File: src/rtl/ttt_game_ctrl.sv
// NxN K-in-a-row game controller: move registration, line-walk win/draw check, 7-seg status display.
// Optional single-level undo of the last placed stone when TTT_UNDO_EN is defined.
module ttt_game_ctrl #(
    parameter int N        = 3,
    parameter int K        = 3,
    parameter int SCAN_DIV = 25000,
    parameter int CW       = 6
) (
    input  logic              clk,
    input  logic              rst_n,
    input  logic              start,
    input  logic              key_valid,
    input  logic [CW-1:0]     key_idx,
`ifdef TTT_UNDO_EN
    input  logic              undo,
`endif
    output logic              busy,
    output logic              move_ok,
    output logic              move_err,
    output logic              turn_o,
    output logic [2*N*N-1:0]  board_o,
    output logic [1:0]        result,
    output logic [6:0]        seg_txt,
    output logic [7:0]        seg_com
);

    localparam int BW = 2 * N * N;
    localparam int SCW = (SCAN_DIV > 1) ? $clog2(SCAN_DIV) : 1;
    localparam logic [CW-1:0] CELLS = CW'(N * N);

    localparam logic [6:0] G_P  = 7'b1110011;
    localparam logic [6:0] G_1  = 7'b0000110;
    localparam logic [6:0] G_2  = 7'b1011011;
    localparam logic [6:0] G_L  = 7'b0111000;
    localparam logic [6:0] G_O  = 7'b0111111;
    localparam logic [6:0] G_S  = 7'b1101101;
    localparam logic [6:0] G_E  = 7'b1111001;
    localparam logic [6:0] G_T  = 7'b1111000;
    localparam logic [6:0] G_I  = 7'b0110000;
    localparam logic [6:0] G_BL = 7'b0000000;

    typedef enum logic [1:0] {IDLE, WAIT_KEY, CHECK, DONE} state_t;

    state_t        state;
    logic [CW-1:0] cnt;
    logic [4:0]    brow, bcol, pr, pc;
    logic [1:0]    dir;
    logic          side;
    logic [3:0]    steps, line;
`ifdef TTT_UNDO_EN
    logic [CW-1:0] last;
    logic          undo_avail;
`endif

    logic [4:0]    krow, kcol;
    logic [7:0]    probe_idx;
    logic [1:0]    key_cell, probe_cell, colour;
    logic          probe_in, probe_hit, side_end, win;
    logic [3:0]    line_inc;
    logic [9:0]    d_cur, d_back, d_next;

    // Row/col steps as 5-bit two's complement; -1 from col 0 lands >= N, i.e. off board.
    function automatic logic [9:0] delta(input logic [1:0] d, input logic neg);
        logic [4:0] dr, dc;
        unique case (d)
            2'd0:    begin dr = 5'd0; dc = 5'd1;  end
            2'd1:    begin dr = 5'd1; dc = 5'd0;  end
            2'd2:    begin dr = 5'd1; dc = 5'd1;  end
            default: begin dr = 5'd1; dc = 5'h1f; end
        endcase
        if (neg) begin
            dr = 5'd0 - dr;
            dc = 5'd0 - dc;
        end
        return {dr, dc};
    endfunction

    assign colour    = turn_o ? 2'b10 : 2'b01;
    assign krow      = 5'(key_idx / CW'(N));
    assign kcol      = 5'(key_idx % CW'(N));
    assign probe_in  = (pr < 5'(N)) && (pc < 5'(N));
    assign probe_idx = 8'(pr) * 8'(N) + 8'(pc);
    assign probe_hit = probe_in && (probe_cell == colour);
    assign line_inc  = line + 4'd1;
    assign win       = probe_hit && (line_inc >= 4'(K - 1));
    assign side_end  = !probe_hit || (steps == 4'(K - 1));
    assign d_cur     = delta(dir, side);
    assign d_back    = delta(dir, 1'b1);
    assign d_next    = delta(dir + 2'd1, 1'b0);

    always_comb begin
        key_cell   = 2'b00;
        probe_cell = 2'b00;
        for (int i = 0; i < N * N; i++) begin
            if (key_idx == CW'(i))
                key_cell = board_o[2*i +: 2];
            if (probe_idx == 8'(i))
                probe_cell = board_o[2*i +: 2];
        end
    end

    always_ff @(posedge clk or negedge rst_n) begin
        if (!rst_n) begin
            state    <= IDLE;
            board_o  <= '0;
            turn_o   <= 1'b0;
            result   <= 2'b00;
            busy     <= 1'b0;
            move_ok  <= 1'b0;
            move_err <= 1'b0;
            cnt      <= '0;
            brow     <= '0;
            bcol     <= '0;
            pr       <= '0;
            pc       <= '0;
            dir      <= '0;
            side     <= 1'b0;
            steps    <= '0;
            line     <= '0;
`ifdef TTT_UNDO_EN
            last       <= '0;
            undo_avail <= 1'b0;
`endif
        end else begin
            move_ok  <= 1'b0;
            move_err <= 1'b0;
            if (start) begin
                state   <= WAIT_KEY;
                board_o <= '0;
                turn_o  <= 1'b0;
                result  <= 2'b00;
                cnt     <= '0;
                busy    <= 1'b0;
`ifdef TTT_UNDO_EN
                undo_avail <= 1'b0;
`endif
            end else begin
                unique case (state)
                    IDLE: begin
                    end
                    WAIT_KEY: begin
`ifdef TTT_UNDO_EN
                        if (undo && undo_avail && cnt != '0) begin
                            board_o    <= board_o & ~(BW'(2'b11) << {last, 1'b0});
                            cnt        <= cnt - CW'(1);
                            turn_o     <= !turn_o;
                            move_ok    <= 1'b1;
                            undo_avail <= 1'b0;
                        end else
`endif
                        if (key_valid) begin
                            if (key_idx >= CELLS || key_cell != 2'b00) begin
                                move_err <= 1'b1;
                            end else begin
                                board_o <= board_o | (BW'(colour) << {key_idx, 1'b0});
                                cnt     <= cnt + CW'(1);
                                move_ok <= 1'b1;
                                busy    <= 1'b1;
                                state   <= CHECK;
                                brow    <= krow;
                                bcol    <= kcol;
                                pr      <= krow;
                                pc      <= kcol + 5'd1;
                                dir     <= 2'd0;
                                side    <= 1'b0;
                                steps   <= 4'd1;
                                line    <= 4'd0;
`ifdef TTT_UNDO_EN
                                last       <= key_idx;
                                undo_avail <= 1'b1;
`endif
                            end
                        end
                    end
                    CHECK: begin
                        if (win) begin
                            result <= turn_o ? 2'b10 : 2'b01;
                            busy   <= 1'b0;
                            state  <= DONE;
                        end else if (side_end && side && dir == 2'd3) begin
                            busy <= 1'b0;
                            if (cnt == CELLS) begin
                                result <= 2'b11;
                                state  <= DONE;
                            end else begin
                                turn_o <= !turn_o;
                                state  <= WAIT_KEY;
                            end
                        end else if (side_end && !side) begin
                            side  <= 1'b1;
                            steps <= 4'd1;
                            pr    <= brow + d_back[9:5];
                            pc    <= bcol + d_back[4:0];
                        end else if (side_end) begin
                            dir   <= dir + 2'd1;
                            side  <= 1'b0;
                            steps <= 4'd1;
                            line  <= 4'd0;
                            pr    <= brow + d_next[9:5];
                            pc    <= bcol + d_next[4:0];
                        end else begin
                            line  <= line_inc;
                            steps <= steps + 4'd1;
                            pr    <= pr + d_cur[9:5];
                            pc    <= pc + d_cur[4:0];
                        end
                    end
                    default: begin
                    end
                endcase
            end
        end
    end

    logic [SCW-1:0] scan;
    logic [2:0]     digit, last_dig;
    logic [1:0]     shown;

    always_comb begin
        unique case (result)
            2'b00:   last_dig = 3'd1;
            2'b11:   last_dig = 3'd2;
            default: last_dig = 3'd7;
        endcase
    end

    function automatic logic [6:0] glyph(input logic [1:0] res, input logic t,
                                         input logic [2:0] dig);
        logic [6:0] g;
        g = G_BL;
        unique case (res)
            2'b00: begin
                if (dig == 3'd0)
                    g = G_P;
                else if (dig == 3'd1)
                    g = t ? G_2 : G_1;
            end
            2'b11: begin
                if (dig == 3'd0)
                    g = G_T;
                else if (dig == 3'd1)
                    g = G_I;
                else if (dig == 3'd2)
                    g = G_E;
            end
            default: begin
                unique case (dig)
                    3'd0:    g = G_P;
                    3'd1:    g = (res == 2'b01) ? G_2 : G_1;
                    3'd4:    g = G_L;
                    3'd5:    g = G_O;
                    3'd6:    g = G_S;
                    3'd7:    g = G_E;
                    default: g = G_BL;
                endcase
            end
        endcase
        return g;
    endfunction

    always_ff @(posedge clk or negedge rst_n) begin
        if (!rst_n) begin
            scan    <= '0;
            digit   <= '0;
            shown   <= 2'b00;
            seg_com <= 8'hFF;
            seg_txt <= 7'd0;
        end else begin
            if (result != shown) begin
                shown <= result;
                scan  <= '0;
                digit <= '0;
            end else if (scan == SCW'(SCAN_DIV - 1)) begin
                scan  <= '0;
                digit <= (digit >= last_dig) ? 3'd0 : digit + 3'd1;
            end else begin
                scan <= scan + SCW'(1);
            end
            if (state == IDLE || digit > last_dig) begin
                seg_com <= 8'hFF;
                seg_txt <= 7'd0;
            end else begin
                seg_com <= ~(8'h80 >> digit);
                seg_txt <= glyph(result, turn_o, digit);
            end
        end
    end

endmodule

File: config.mk
export PLATFORM = ihp-sg13g2
export DESIGN_NAME = ttt_game_ctrl
export DESIGN_NICKNAME = d
export VERILOG_FILES = /design/src/rtl/ttt_game_ctrl.sv
export SDC_FILE = /design/constraint.sdc
export NUM_CORES = 1
export LEC_CHECK = 0
export BUFFER_PORTS_ARGS = -buffer_cell sg13g2_buf_1
export CAP_MARGIN = 15
export CORE_UTILIZATION = 35
export DETAILED_ROUTE_END_ITERATION = 8
export GPL_TIMING_DRIVEN = 0
export PLACE_DENSITY = 0.61
export SLEW_MARGIN = 20
export SYNTH_ARGS = -nofsm -noshare
export SYNTH_HDL_FRONTEND = slang
export SYNTH_SLANG_ARGS = --single-unit
File: constraint.sdc
create_clock -name clk -period 4.2 [get_ports clk]
set_clock_uncertainty 0.2 [all_clocks]
set_input_delay 0.21 -clock clk [delete_from_list [all_inputs] [get_ports clk]]
set_output_delay 0.21 -clock clk [all_outputs]
set_load 0.01 [all_outputs]
==> flow_summary.yaml, run 1 <==
final_layout:
  fillers: 1971
  final_util_pct: 40.8
  nNetsFinal: 889
  mostFrequentLayoutCell: "buf_1"
  num_antenna_cells: 0
  layout_common_cells: "buf_1, nor2_1, dfrbpq_1"
  final_cell_area_um2: 12600
  drive_above_1_share_pct: 4.21
  area_delta_synth_final_pct: 13.3
detailed_routing:
  drtAntennaViolNets: 0
  routed_wl_um: 23500
  vias: 5782
  first_pass_iters: 4
  drc: 0
  drt-initial-drc-count: 313
  avgViaCountPerCell: 6.59
  wl_per_cell_um: 26.8
cts:
  cts-root-buf: "buf_8"
  clock_path_buffers: 2
  clkTransAtPathRegs_ps: 30
  numCtsBuffers: 17
  cts_tree: "built"
  cts_htree_levels: 4
  post_cts_resized: 0
  cts_setup_buffers: 0
  cts.sinks: 95
  clk-insertion-delay-late_ps: 300
global_routing:
  grt_max_degree: 17
  overflow: 0
  grt_pass1_wl_um: 37500
  antenna_found_initial: 0
  grt_pass1_vias: 5825
  gr-usage-all-layers_pct: 7.06
floorplanning:
  coreArea_um2: 31000
  ios: 49
  fp-row-count: 46
  die_w_um: 214
  die_h_um: 214
  start_util_pct: 36.1
  n_tap_cell: 0
  die_area_um2: 45600
critical_path:
  worstPathMaxFanout: 8
  endpoint: "pr[0]$_DFFE_PN0P_"
  max_stage_delay_ps: 230
  crit_slowest_cell: "o21ai_1"
  r2r_end: "pr[0]$_DFFE_PN0P_"
  crit_top_cell: "o21ai_1"
  critical_path.top_delay_family: "compound AO/OA/AOI/OAI gates"
  start_kind: "flip-flop"
  critPathKind: "reg2reg"
  cp.required_ps: 4170
  cp_num_buf_inv: 7
  cp_cell_sequence: "buf_2 -> buf_1 -> buf_2 -> buf_1 -> a21oi_1 -> o21ai_1 -> a21oi_1 -> o21ai_1 -> a21o_1 -> o21ai_1 -> buf_4 -> o21ai_1 -> buf_4 -> buf_1 -> a21o_1 -> o21ai_1"
  rrSetupSlack_ps: 1280
  r2r-start: "pr[0]$_DFFE_PN0P_"
  crit_start: "pr[0]$_DFFE_PN0P_"
  arrival_ps: 2880
  critical_path_depth: 16
  worstSetupEndpointType: "flip-flop"
  reg2reg_depth: 16
place:
  globalplace.congestion: 0.494
  post-place-ws_ps: 1220
  dp_hpwl_um: 18200
  portBuffers: 44
  place_area_um2: 11900
timing:
  timing.final.ws_setup_ps: 1280
  maxSlewViolCount: 0
  hold_viol_final: 0
  final.setup.tns_ps: 0
  fin_crit_ps: 2920
  rsz0062_at_grt: "false"
  drv_fanout: 1
  setup_viol: 0
  maxSlewHeadroom_pct: 81.8
  fin_crit_sh_pct: 69.4
  fmax_mhz: 343
  worst_pin_slew_ps: 455
power_and_ir_drop:
  p_leak_nw: 1190
  total_power_w: 0.00278
  p_int_w: 0.00215
  irDropWorstVdd_uv: 9990
  comb_power_share_pct: 20.5
  clkPwrFrac_pct: 30.4
  p_seq_share_pct: 49.2
  switchingPower_w: 0.000629
  power_per_cell_area_nw_per_um2: 220
  switching_share_pct: 22.7
synthesis:
  synthesis.nets: 771
  yosysSeqAreaShare_pct: 41.7
  yosysWarnings: 1
  ys_ff_latch: 95
  postSynthCellCount: 761
  ys_types: 35
  synth_area_per_cell_um2: 14.7
  syn_area_um2: 11200
status:
  status: "finished, violations left"
  violations: "max-fanout violations"
min_path:
  hold_class: "in2reg"
run:
  drv_cap: 0
-- power by group through the flow --
stage          Clock [W]  Combinational (W)  Sequential, W
2_1_floorplan          0           0.000433        0.00137
5_1_grt         0.000888           0.000632        0.00137
3_3_place_gp           0           0.000537        0.00138
4_1_cts         0.000855           0.000566        0.00137
3_5_place_dp           0           0.000560        0.00138
6_report        0.000844           0.000568        0.00137
-- synth_stat cells, drive strengths merged --
cell type | instances | area share, %
o21ai | 55 | 4.5
dfrbpq | 95 | 42
nand4 | 25 | 2.4
a21oi | 52 | 4.3
nand3b | 3 | 0.34
xor2 | 15 | 2.0
inv | 41 | 2.0
a22oi | 21 | 2.0
nor2 | 100 | 6.5
nor4 | 12 | 1.3
or3 | 6 | 0.68
or2 | 10 | 0.81
mux4 | 1 | 0.34
buf | 62 | 4.9
nor2b | 27 | 2.3
nand2 | 56 | 3.6
and2 | 14 | 1.1
or4 | 3 | 0.39
mux2 | 26 | 4.2
and4 | 2 | 0.26
nor3 | 22 | 1.8
a21o | 15 | 1.7
xnor2 | 33 | 4.3
nand3 | 26 | 2.1
a221oi | 15 | 2.0
nand2b | 9 | 0.78
and3 | 15 | 1.7
-- registers in the layout (all words and copies together) (netlist names) --
signal,flops
state,2
digit,3
cnt,6
dir,2
bcol,2
brow,5
move_ok,1
result,2
pc,5
steps,4
board_o,18
scan,15
seg_com,8
line,4
turn_o,1
shown,2
pr,5
move_err,1
side,1
busy,1
seg_txt,7
-- timing repair --
action / in CTS / in global routing
hold endpoints to repair: 1 / 0
endpoints found under the setup margin: 0 / 0
hold buffers: 1 / 0
-- worst reg2reg max path: cells and delay by family, from the launching register on --
family          cells  stage delay, ps
compound gates      9            1400
flops               1             180
buf+inv             7            1000
-- cell families (layout without fill, tap and decap cells) --
family | after synthesis | in the layout | synth area share [%]
DFF | 95 | 95 | 41.7
AOI/OAI and AO/OA | 158 | 158 | 14.4
muxes | 27 | 27 | 4.58
and+or+nand+nor | 330 | 330 | 26.1
buffers and inverters | 103 | 220 | 6.94
xor gates and xnor gates | 48 | 48 | 6.24
-- routing by layer --
layer   global-route usage (%)  wire (um)  up-vias  share of wire (%)
Metal3                    11.2      10500      161                 45
Metal5                       0          0        -                  0
Metal1                       -          -     2925                  -
Metal4                   0.310       1210        0                5.1
Metal2                    17.4      11800     2696                 50
-- area by class of cell --
class	count	area [um^2]	share of cell area, %
multi-input combinational	563	5740	45.4
clock buffer	17	749	5.92
inverter	41	223	1.76
sequential	95	4650	36.8
clock inverter	1	5.44	0.0430
timing repair buffer	99	728	5.75
buffer	62	552	4.36
-- worst min-delay path by stage --
| stage | cells past startpoint | start | to | slack [ps] |
|---|---|---|---|---|
| after detailed placement | 1 | line[3]$_DFFE_PN0P_ | line[3]$_DFFE_PN0P_ | 80 |
| after floorplan | 1 | line[3]$_DFFE_PN0P_ | line[3]$_DFFE_PN0P_ | 70 |
| after CTS | 4 | start | steps[1]$_DFFE_PN0P_ | 3 |
| final | 4 | start | steps[1]$_DFFE_PN0P_ | 30 |
| after global placement | 1 | line[3]$_DFFE_PN0P_ | line[3]$_DFFE_PN0P_ | 80 |
| after global routing | 4 | start | steps[1]$_DFFE_PN0P_ | 40 |
-- per-stage QoR --
| stage | std cells | hold slack [ps] |
|---|---|---|
| after floorplan | 761 | 65.5 |
| after global placement | 805 | 77.0 |
| after detailed placement | 859 | 77.8 |
| after CTS | 878 | 3.34 |
| after global routing | 878 | 39.5 |
| final | 878 | 30.2 |
No activity file was read; power rests on OpenSTA's default activity.
==> run 2, diff against run 1 <==
--- a/config.mk
+++ b/config.mk
@@ -10,7 +10,7 @@
 export CORE_UTILIZATION = 35
 export DETAILED_ROUTE_END_ITERATION = 8
 export GPL_TIMING_DRIVEN = 0
-export PLACE_DENSITY = 0.61
+export PLACE_DENSITY = 0.63
 export SLEW_MARGIN = 20
 export SYNTH_ARGS = -nofsm -noshare
 export SYNTH_HDL_FRONTEND = slang
==> constraint.sdc (replaced) <==
create_clock -name clk -period 2.35 [get_ports clk]
set_clock_uncertainty 0.2 [all_clocks]
set_input_delay 0.1175 -clock clk [delete_from_list [all_inputs] [get_ports clk]]
set_output_delay 0.1175 -clock clk [all_outputs]
set_load 0.01 [all_outputs]
==> run 2 against run 1 <==
The flow finishes with violations (max-fanout violations, negative setup slack). Power rose by 89%. Register-to-register slack got worse by 1400 ps. Global-route usage up 0.15 points. Largest power group unchanged.
==> flow_summary.yaml, run 2 (synthesis results as in run 1) <==
critical_path:
  worstPathMaxFanout: 8
  cp.required_ps: 2290
  cp_num_buf_inv: 9
  critical_path_depth: 20
  arrival_ps: 2420
  critical_path.top_delay_family: "buffers and inverters"
  crit_slowest_cell: "dfrbpq_2"
  critPathKind: "reg2reg"
  worstSetupEndpointType: "flip-flop"
  reg2reg_depth: 20
  max_stage_delay_ps: 190
  cp_cell_sequence: "buf_8 -> buf_16 -> nand2b_2 -> mux2_1 -> nand2_2 -> buf_1 -> buf_1 -> nand4_1 -> nand4_1 -> nand4_1 -> buf_2 -> buf_1 -> nand4_1 -> o21ai_1 -> buf_4 -> o21ai_1 -> buf_4 -> buf_16 -> a21o_1 -> o21ai_1"
  start_kind: "flip-flop"
  crit_top_cell: "nand4_1"
final_layout:
  multi_input_area_um2: 5830
  ff_latch_area_um2: 4660
  largest_register: "board_o"
  area_delta_synth_final_pct: 22.6
  reg_top3: "board_o (18), scan (15), seg_com (8)"
  final_cell_area_um2: 13700
  num_antenna_cells: 0
  fillers: 1901
  drive_above_1_share_pct: 9.75
  layout_common_cells: "buf_1, nor2_1, dfrbpq_1"
  largest_reg_flops: 18
  nNetsFinal: 965
  mostFrequentLayoutCell: "buf_1"
timing:
  setup_viol: 26
  drv_fanout: 1
  maxSlewHeadroom_pct: 81.0
  fin_hold_ws_ps: 22.7
  worst_pin_slew_ps: 475
  fmax_mhz: 404
  rsz0062_at_grt: "true"
  maxSlewViolCount: 0
  fin_crit_ps: 2470
  hold_viol_final: 0
  fin_crit_sh_pct: 105
  timing.final.ws_setup_ps: -125
detailed_routing:
  drt-initial-drc-count: 384
  avgViaCountPerCell: 6.35
  vias: 6059
  drtAntennaViolNets: 0
  routed_wl_um: 24500
  drc: 0
  first_pass_iters: 5
  wl_per_cell_um: 25.7
global_routing:
  grt_pass1_vias: 5936
  grt_max_degree: 17
  antenna_found_initial: 0
  grt_pass1_wl_um: 38400
  overflow: 0
  gr-usage-all-layers_pct: 7.20
cts:
  cts_htree_levels: 4
  cts_tree: "built"
  clock_path_buffers: 2
  cts.sinks: 95
  numCtsBuffers: 17
  clkTransAtPathRegs_ps: 30
  cts-root-buf: "buf_8"
  clk-insertion-delay-late_ps: 300
status:
  violations: "max-fanout violations, negative setup slack"
  status: "finished, violations left"
floorplanning:
  ios: 49
  fp-row-count: 46
  n_tap_cell: 0
  start_util_pct: 36.1
  die_area_um2: 45600
  die_w_um: 214
  die_h_um: 214
  coreArea_um2: 31000
place:
  place_area_um2: 11900
  globalplace.congestion: 0.503
  portBuffers: 44
  dp_hpwl_um: 17800
power_and_ir_drop:
  irDropWorstVdd_uv: 11400
  power_per_cell_area_nw_per_um2: 383
  p_leak_nw: 1150
  total_power_w: 0.00524
run:
  drv_cap: 0
min_path:
  whs_path_depth: 4
  hold_class: "in2reg"
run 2: changes by cell type in the layout (fill, tap and decap cells not counted), sizes merged:
cell,previous run,this run
buf,177,251
dlygate4sd3,1,3
run 2: final timing paths:
| check | startpoint | to | slack (ps) |
|---|---|---|---|
| worst max-delay path | pc[1]$_DFFE_PN0P_ | pr[0]$_DFFE_PN0P_ | -120 |
| worst min-delay path | key_idx[0] | board_o[1]$_DFFE_PN0P_ | 20 |
| worst max register to register | pc[1]$_DFFE_PN0P_ | pr[0]$_DFFE_PN0P_ | -120 |
| worst min register to register | line[1]$_DFFE_PN0P_ | line[1]$_DFFE_PN0P_ | 90 |
| max in group asynchronous | rst_n | board_o[4]$_DFFE_PN0P_ | 1160 |
| min in group asynchronous | rst_n | pc[4]$_DFFE_PN0P_ | 110 |
run 2: report_power, final:
part	switching, W	internal (W)
combinational	0.000646	0.000633
sequential	0.0000765	0.00238
clock	0.000490	0.00102
total	0.00121	0.00403
run 2: what timing repair did:
| item | in CTS | in global routing |
|---|---|---|
| endpoints found under the setup margin | 43 | 43 |
| gates resized for setup | 54 | 35 |
| setup buffers | 62 | 23 |
| hold endpoints to repair | 7 | 0 |
| hold buffers | 3 | 0 |
| pin swaps | 24 | 37 |
run 2: stage by stage:
stage          util (%)  setup TNS (ps)  cells  setup WS, ps
4_1_cts            43.2            -154    936         -61.4
5_1_grt            44.2           -6140    954          -297
3_3_place_gp       37.1          -54200    805          -536
6_report           44.2           -1650    954          -125
3_5_place_dp       38.3          -16950    858          -536
2_1_floorplan         -               0    761          84.3
run 2: metal layers:
layer / GRT usage [%] / vias up / routed length (um)
Metal1: - / 3081 / -
Metal2: 18.5 / 2767 / 12800
Metal3: 10.8 / 211 / 10300
Metal4: 0.378 / 0 / 1430
Metal5: 0 / - / 0
run 2: layout make-up:
type	count	area share (%)
Clock buffer	17	5.47
Sequential cell	95	34.1
Multi-Input combinational cell	563	42.6
Clock inverter	1	0.0398
Timing Repair Buffer	180	12.1
Inverter	41	1.63
Buffer	57	4.07
run 2: worst register-to-register path, stage delays in order, from the launching register on:
cell and delay [ps]:
dfrbpq_2 190, buf_8 80, buf_16 70, nand2b_2 130, mux2_1 160, nand2_2 70, buf_1 90, buf_1 80
nand4_1 40, nand4_1 130, nand4_1 80, buf_2 100, buf_1 70, nand4_1 110, o21ai_1 70, buf_4 130
o21ai_1 90, buf_4 120, buf_16 80, a21o_1 100, o21ai_1 140
==> run 3, diff against run 2 <==
--- a/config.mk
+++ b/config.mk
@@ -7,10 +7,13 @@
 export LEC_CHECK = 0
 export BUFFER_PORTS_ARGS = -buffer_cell sg13g2_buf_1
 export CAP_MARGIN = 15
+export CELL_PAD_IN_SITES_DETAIL_PLACEMENT = 0
+export CELL_PAD_IN_SITES_GLOBAL_PLACEMENT = 1
 export CORE_UTILIZATION = 35
+export CTS_CLUSTER_SIZE = 4
 export DETAILED_ROUTE_END_ITERATION = 8
 export GPL_TIMING_DRIVEN = 0
-export PLACE_DENSITY = 0.63
+export PLACE_DENSITY = 0.74
 export SLEW_MARGIN = 20
 export SYNTH_ARGS = -nofsm -noshare
 export SYNTH_HDL_FRONTEND = slang
==> run 3 against run 2 <==
The run still ends with max-fanout violations, negative setup slack unresolved. Core utilization decreased by 0.69 points. First-iteration DRC count decreased by 19%. Critical path depth unchanged. Sequential cell count unchanged. Die area unchanged. Combinational power about the same.
==> flow_summary.yaml, run 3 (synthesis results as in run 1) <==
status:
  status: "finished, violations left"
  violations: "max-fanout violations, negative setup slack"
cts:
  numCtsBuffers: 17
  cts_tree: "built"
  clk-insertion-delay-late_ps: 310
  clock_path_buffers: 2
  cts_htree_levels: 4
  clkTransAtPathRegs_ps: 30
  cts-root-buf: "buf_8"
  cts.sinks: 95
critical_path:
  worstSetupEndpointType: "flip-flop"
  reg2reg_depth: 20
  cp.required_ps: 2310
  arrival_ps: 2480
  crit_slowest_cell: "dfrbpq_2"
  worstPathMaxFanout: 8
  r2r_end: "dir[0]$_DFFE_PN0P_"
  max_stage_delay_ps: 190
  cp_num_buf_inv: 9
  start_kind: "flip-flop"
  critical_path_depth: 20
  crit_start: "pr[2]$_DFFE_PN0P_"
  endpoint: "dir[0]$_DFFE_PN0P_"
  critPathKind: "reg2reg"
  cp_cell_sequence: "buf_8 -> buf_1 -> xnor2_1 -> nand3_1 -> nand4_1 -> buf_4 -> nor2b_2 -> nand4_1 -> nand4_1 -> buf_4 -> buf_4 -> and3_2 -> buf_1 -> a22oi_1 -> buf_2 -> buf_8 -> a21oi_2 -> buf_1 -> o21ai_1 -> o21ai_1"
  rrSetupSlack_ps: -170
  r2r-start: "pr[2]$_DFFE_PN0P_"
  critical_path.top_delay_family: "buffers and inverters"
final_layout:
  mostFrequentLayoutCell: "buf_1"
  num_antenna_cells: 0
  fillers: 1883
  area_delta_synth_final_pct: 20.7
  largest_reg_flops: 18
  nNetsFinal: 950
  final_cell_area_um2: 13500
  reg_top3: "board_o (18), scan (15), seg_com (8)"
  drive_above_1_share_pct: 8.73
  largest_register: "board_o"
  multi_input_area_um2: 5800
  layout_common_cells: "buf_1, nor2_1, dfrbpq_1"
  ff_latch_area_um2: 4660
timing:
  setup_viol: 27
  rsz0062_at_grt: "true"
  worst_pin_slew_ps: 429
  fin_crit_ps: 2520
  timing.final.ws_setup_ps: -171
  fmax_mhz: 397
  fin_hold_ws_ps: 20.2
  maxSlewViolCount: 0
  maxSlewHeadroom_pct: 82.9
  fin_crit_sh_pct: 107
  drv_fanout: 1
  hold_viol_final: 0
min_path:
  hold_class: "in2reg"
detailed_routing:
  routed_wl_um: 24100
  drc: 0
  drtAntennaViolNets: 0
  vias: 5898
  avgViaCountPerCell: 6.28
  drt-initial-drc-count: 310
  first_pass_iters: 4
  wl_per_cell_um: 25.7
power_and_ir_drop:
  clkPwrFrac_pct: 28.9
  p_seq_share_pct: 47.0
  comb_power_share_pct: 24.1
  p_int_w: 0.00401
  power_per_cell_area_nw_per_um2: 386
  irDropWorstVdd_uv: 5870
  switchingPower_w: 0.00119
  switching_share_pct: 22.9
  p_leak_nw: 1170
global_routing:
  top_usage_layer: "Metal2"
  antenna_found_initial: 0
  grt_util_metal4_pct: 0
  grt_pass1_wl_um: 38000
  gr-usage-all-layers_pct: 7.07
  overflow: 0
  grt_pass1_vias: 5946
  grt_use_metal2_pct: 16.9
  grt_max_degree: 17
  grt_use_metal3_pct: 11.9
floorplanning:
  die_area_um2: 45600
  ios: 49
  n_tap_cell: 0
  start_util_pct: 36.1
  die_w_um: 214
  die_h_um: 214
  fp-row-count: 46
  coreArea_um2: 31000
place:
  place_area_um2: 11900
  portBuffers: 44
  globalplace.congestion: 0.456
  dp_hpwl_um: 18100
run:
  drv_cap: 0
run 3: changes by cell type in the layout (fill, tap and decap cells not counted), moves of 2 or more:
cell | previous run | this run
nor2b_1 | 23 | 25
buf_4 | 9 | 11
buf_2 | 21 | 18
buf_1 | 187 | 174
buf_16 | 20 | 18
nor2b_2 | 4 | 2
dlygate4sd3_1 | 3 | 5
run 3: timing repair:
action,in CTS,in global routing
resized for setup,42,25
setup buffers,31,31
pin swaps,32,30
hold endpoints to repair,5,1
endpoints found under the setup margin,48,39
hold buffers,3,2
run 3: how the worst min path moves through the flow:
stage                        start                      to  slack (ps)  cells after the start
3_3_place_gp   line[3]$_DFFE_PN0P_     line[3]$_DFFE_PN0P_          70                      1
4_1_cts                 key_idx[4]       pr[4]$_DFFE_PN0P_           8                      4
2_1_floorplan                rst_n     bcol[0]$_DFFE_PN0P_           8                      0
6_report                key_idx[4]       pr[4]$_DFFE_PN0P_          20                      4
5_1_grt                 key_idx[1]  board_o[7]$_DFFE_PN0P_           2                      5
3_5_place_dp   line[3]$_DFFE_PN0P_     line[3]$_DFFE_PN0P_          80                      1
run 3: layout make-up:
cell class	instances	share of cell area (%)
timing repair buffer	165	11.3
sequential	95	34.6
buffer	57	3.86
multi-input combinational	563	43.0
clock buffer	17	5.56
inverter	41	1.66
clock inverter	1	0.0404
run 3: power by group through the flow:
stage / combinational, W / sequential [W] / clock, W
floorplan: 0.000775 / 0.00245 / 0
global placement: 0.000972 / 0.00247 / 0
detailed placement: 0.00100 / 0.00246 / 0
CTS: 0.00111 / 0.00244 / 0.00153
global route: 0.00137 / 0.00245 / 0.00160
finish: 0.00125 / 0.00244 / 0.00151
run 3: tightest hold or removal path, cell delays in order:
cell and delay [ps]:
buf_1 100, nand2_1 60, a22oi_1 70, a21o_1 120
run 3: layer usage:
layer	wire length (um)	vias to the layer above
Metal5	22	-
Metal1	-	3049
Metal3	11300	117
Metal2	11900	2728
Metal4	802	4
run 3: per-stage QoR:
stage / std cells / total power, W / worst slack [ps] / TNS [ps] / util [%]
finish: 939 / 0.00520 / -171 / -3230 / 43.5
global route: 939 / 0.00542 / -310 / -6690 / 43.5
CTS: 909 / 0.00509 / -153 / -2570 / 42.2
detailed placement: 860 / 0.00346 / -622 / -20020 / 38.4
global placement: 805 / 0.00344 / -568 / -63960 / 37.1
floorplan: 761 / 0.00322 / 84.3 / 0 / -
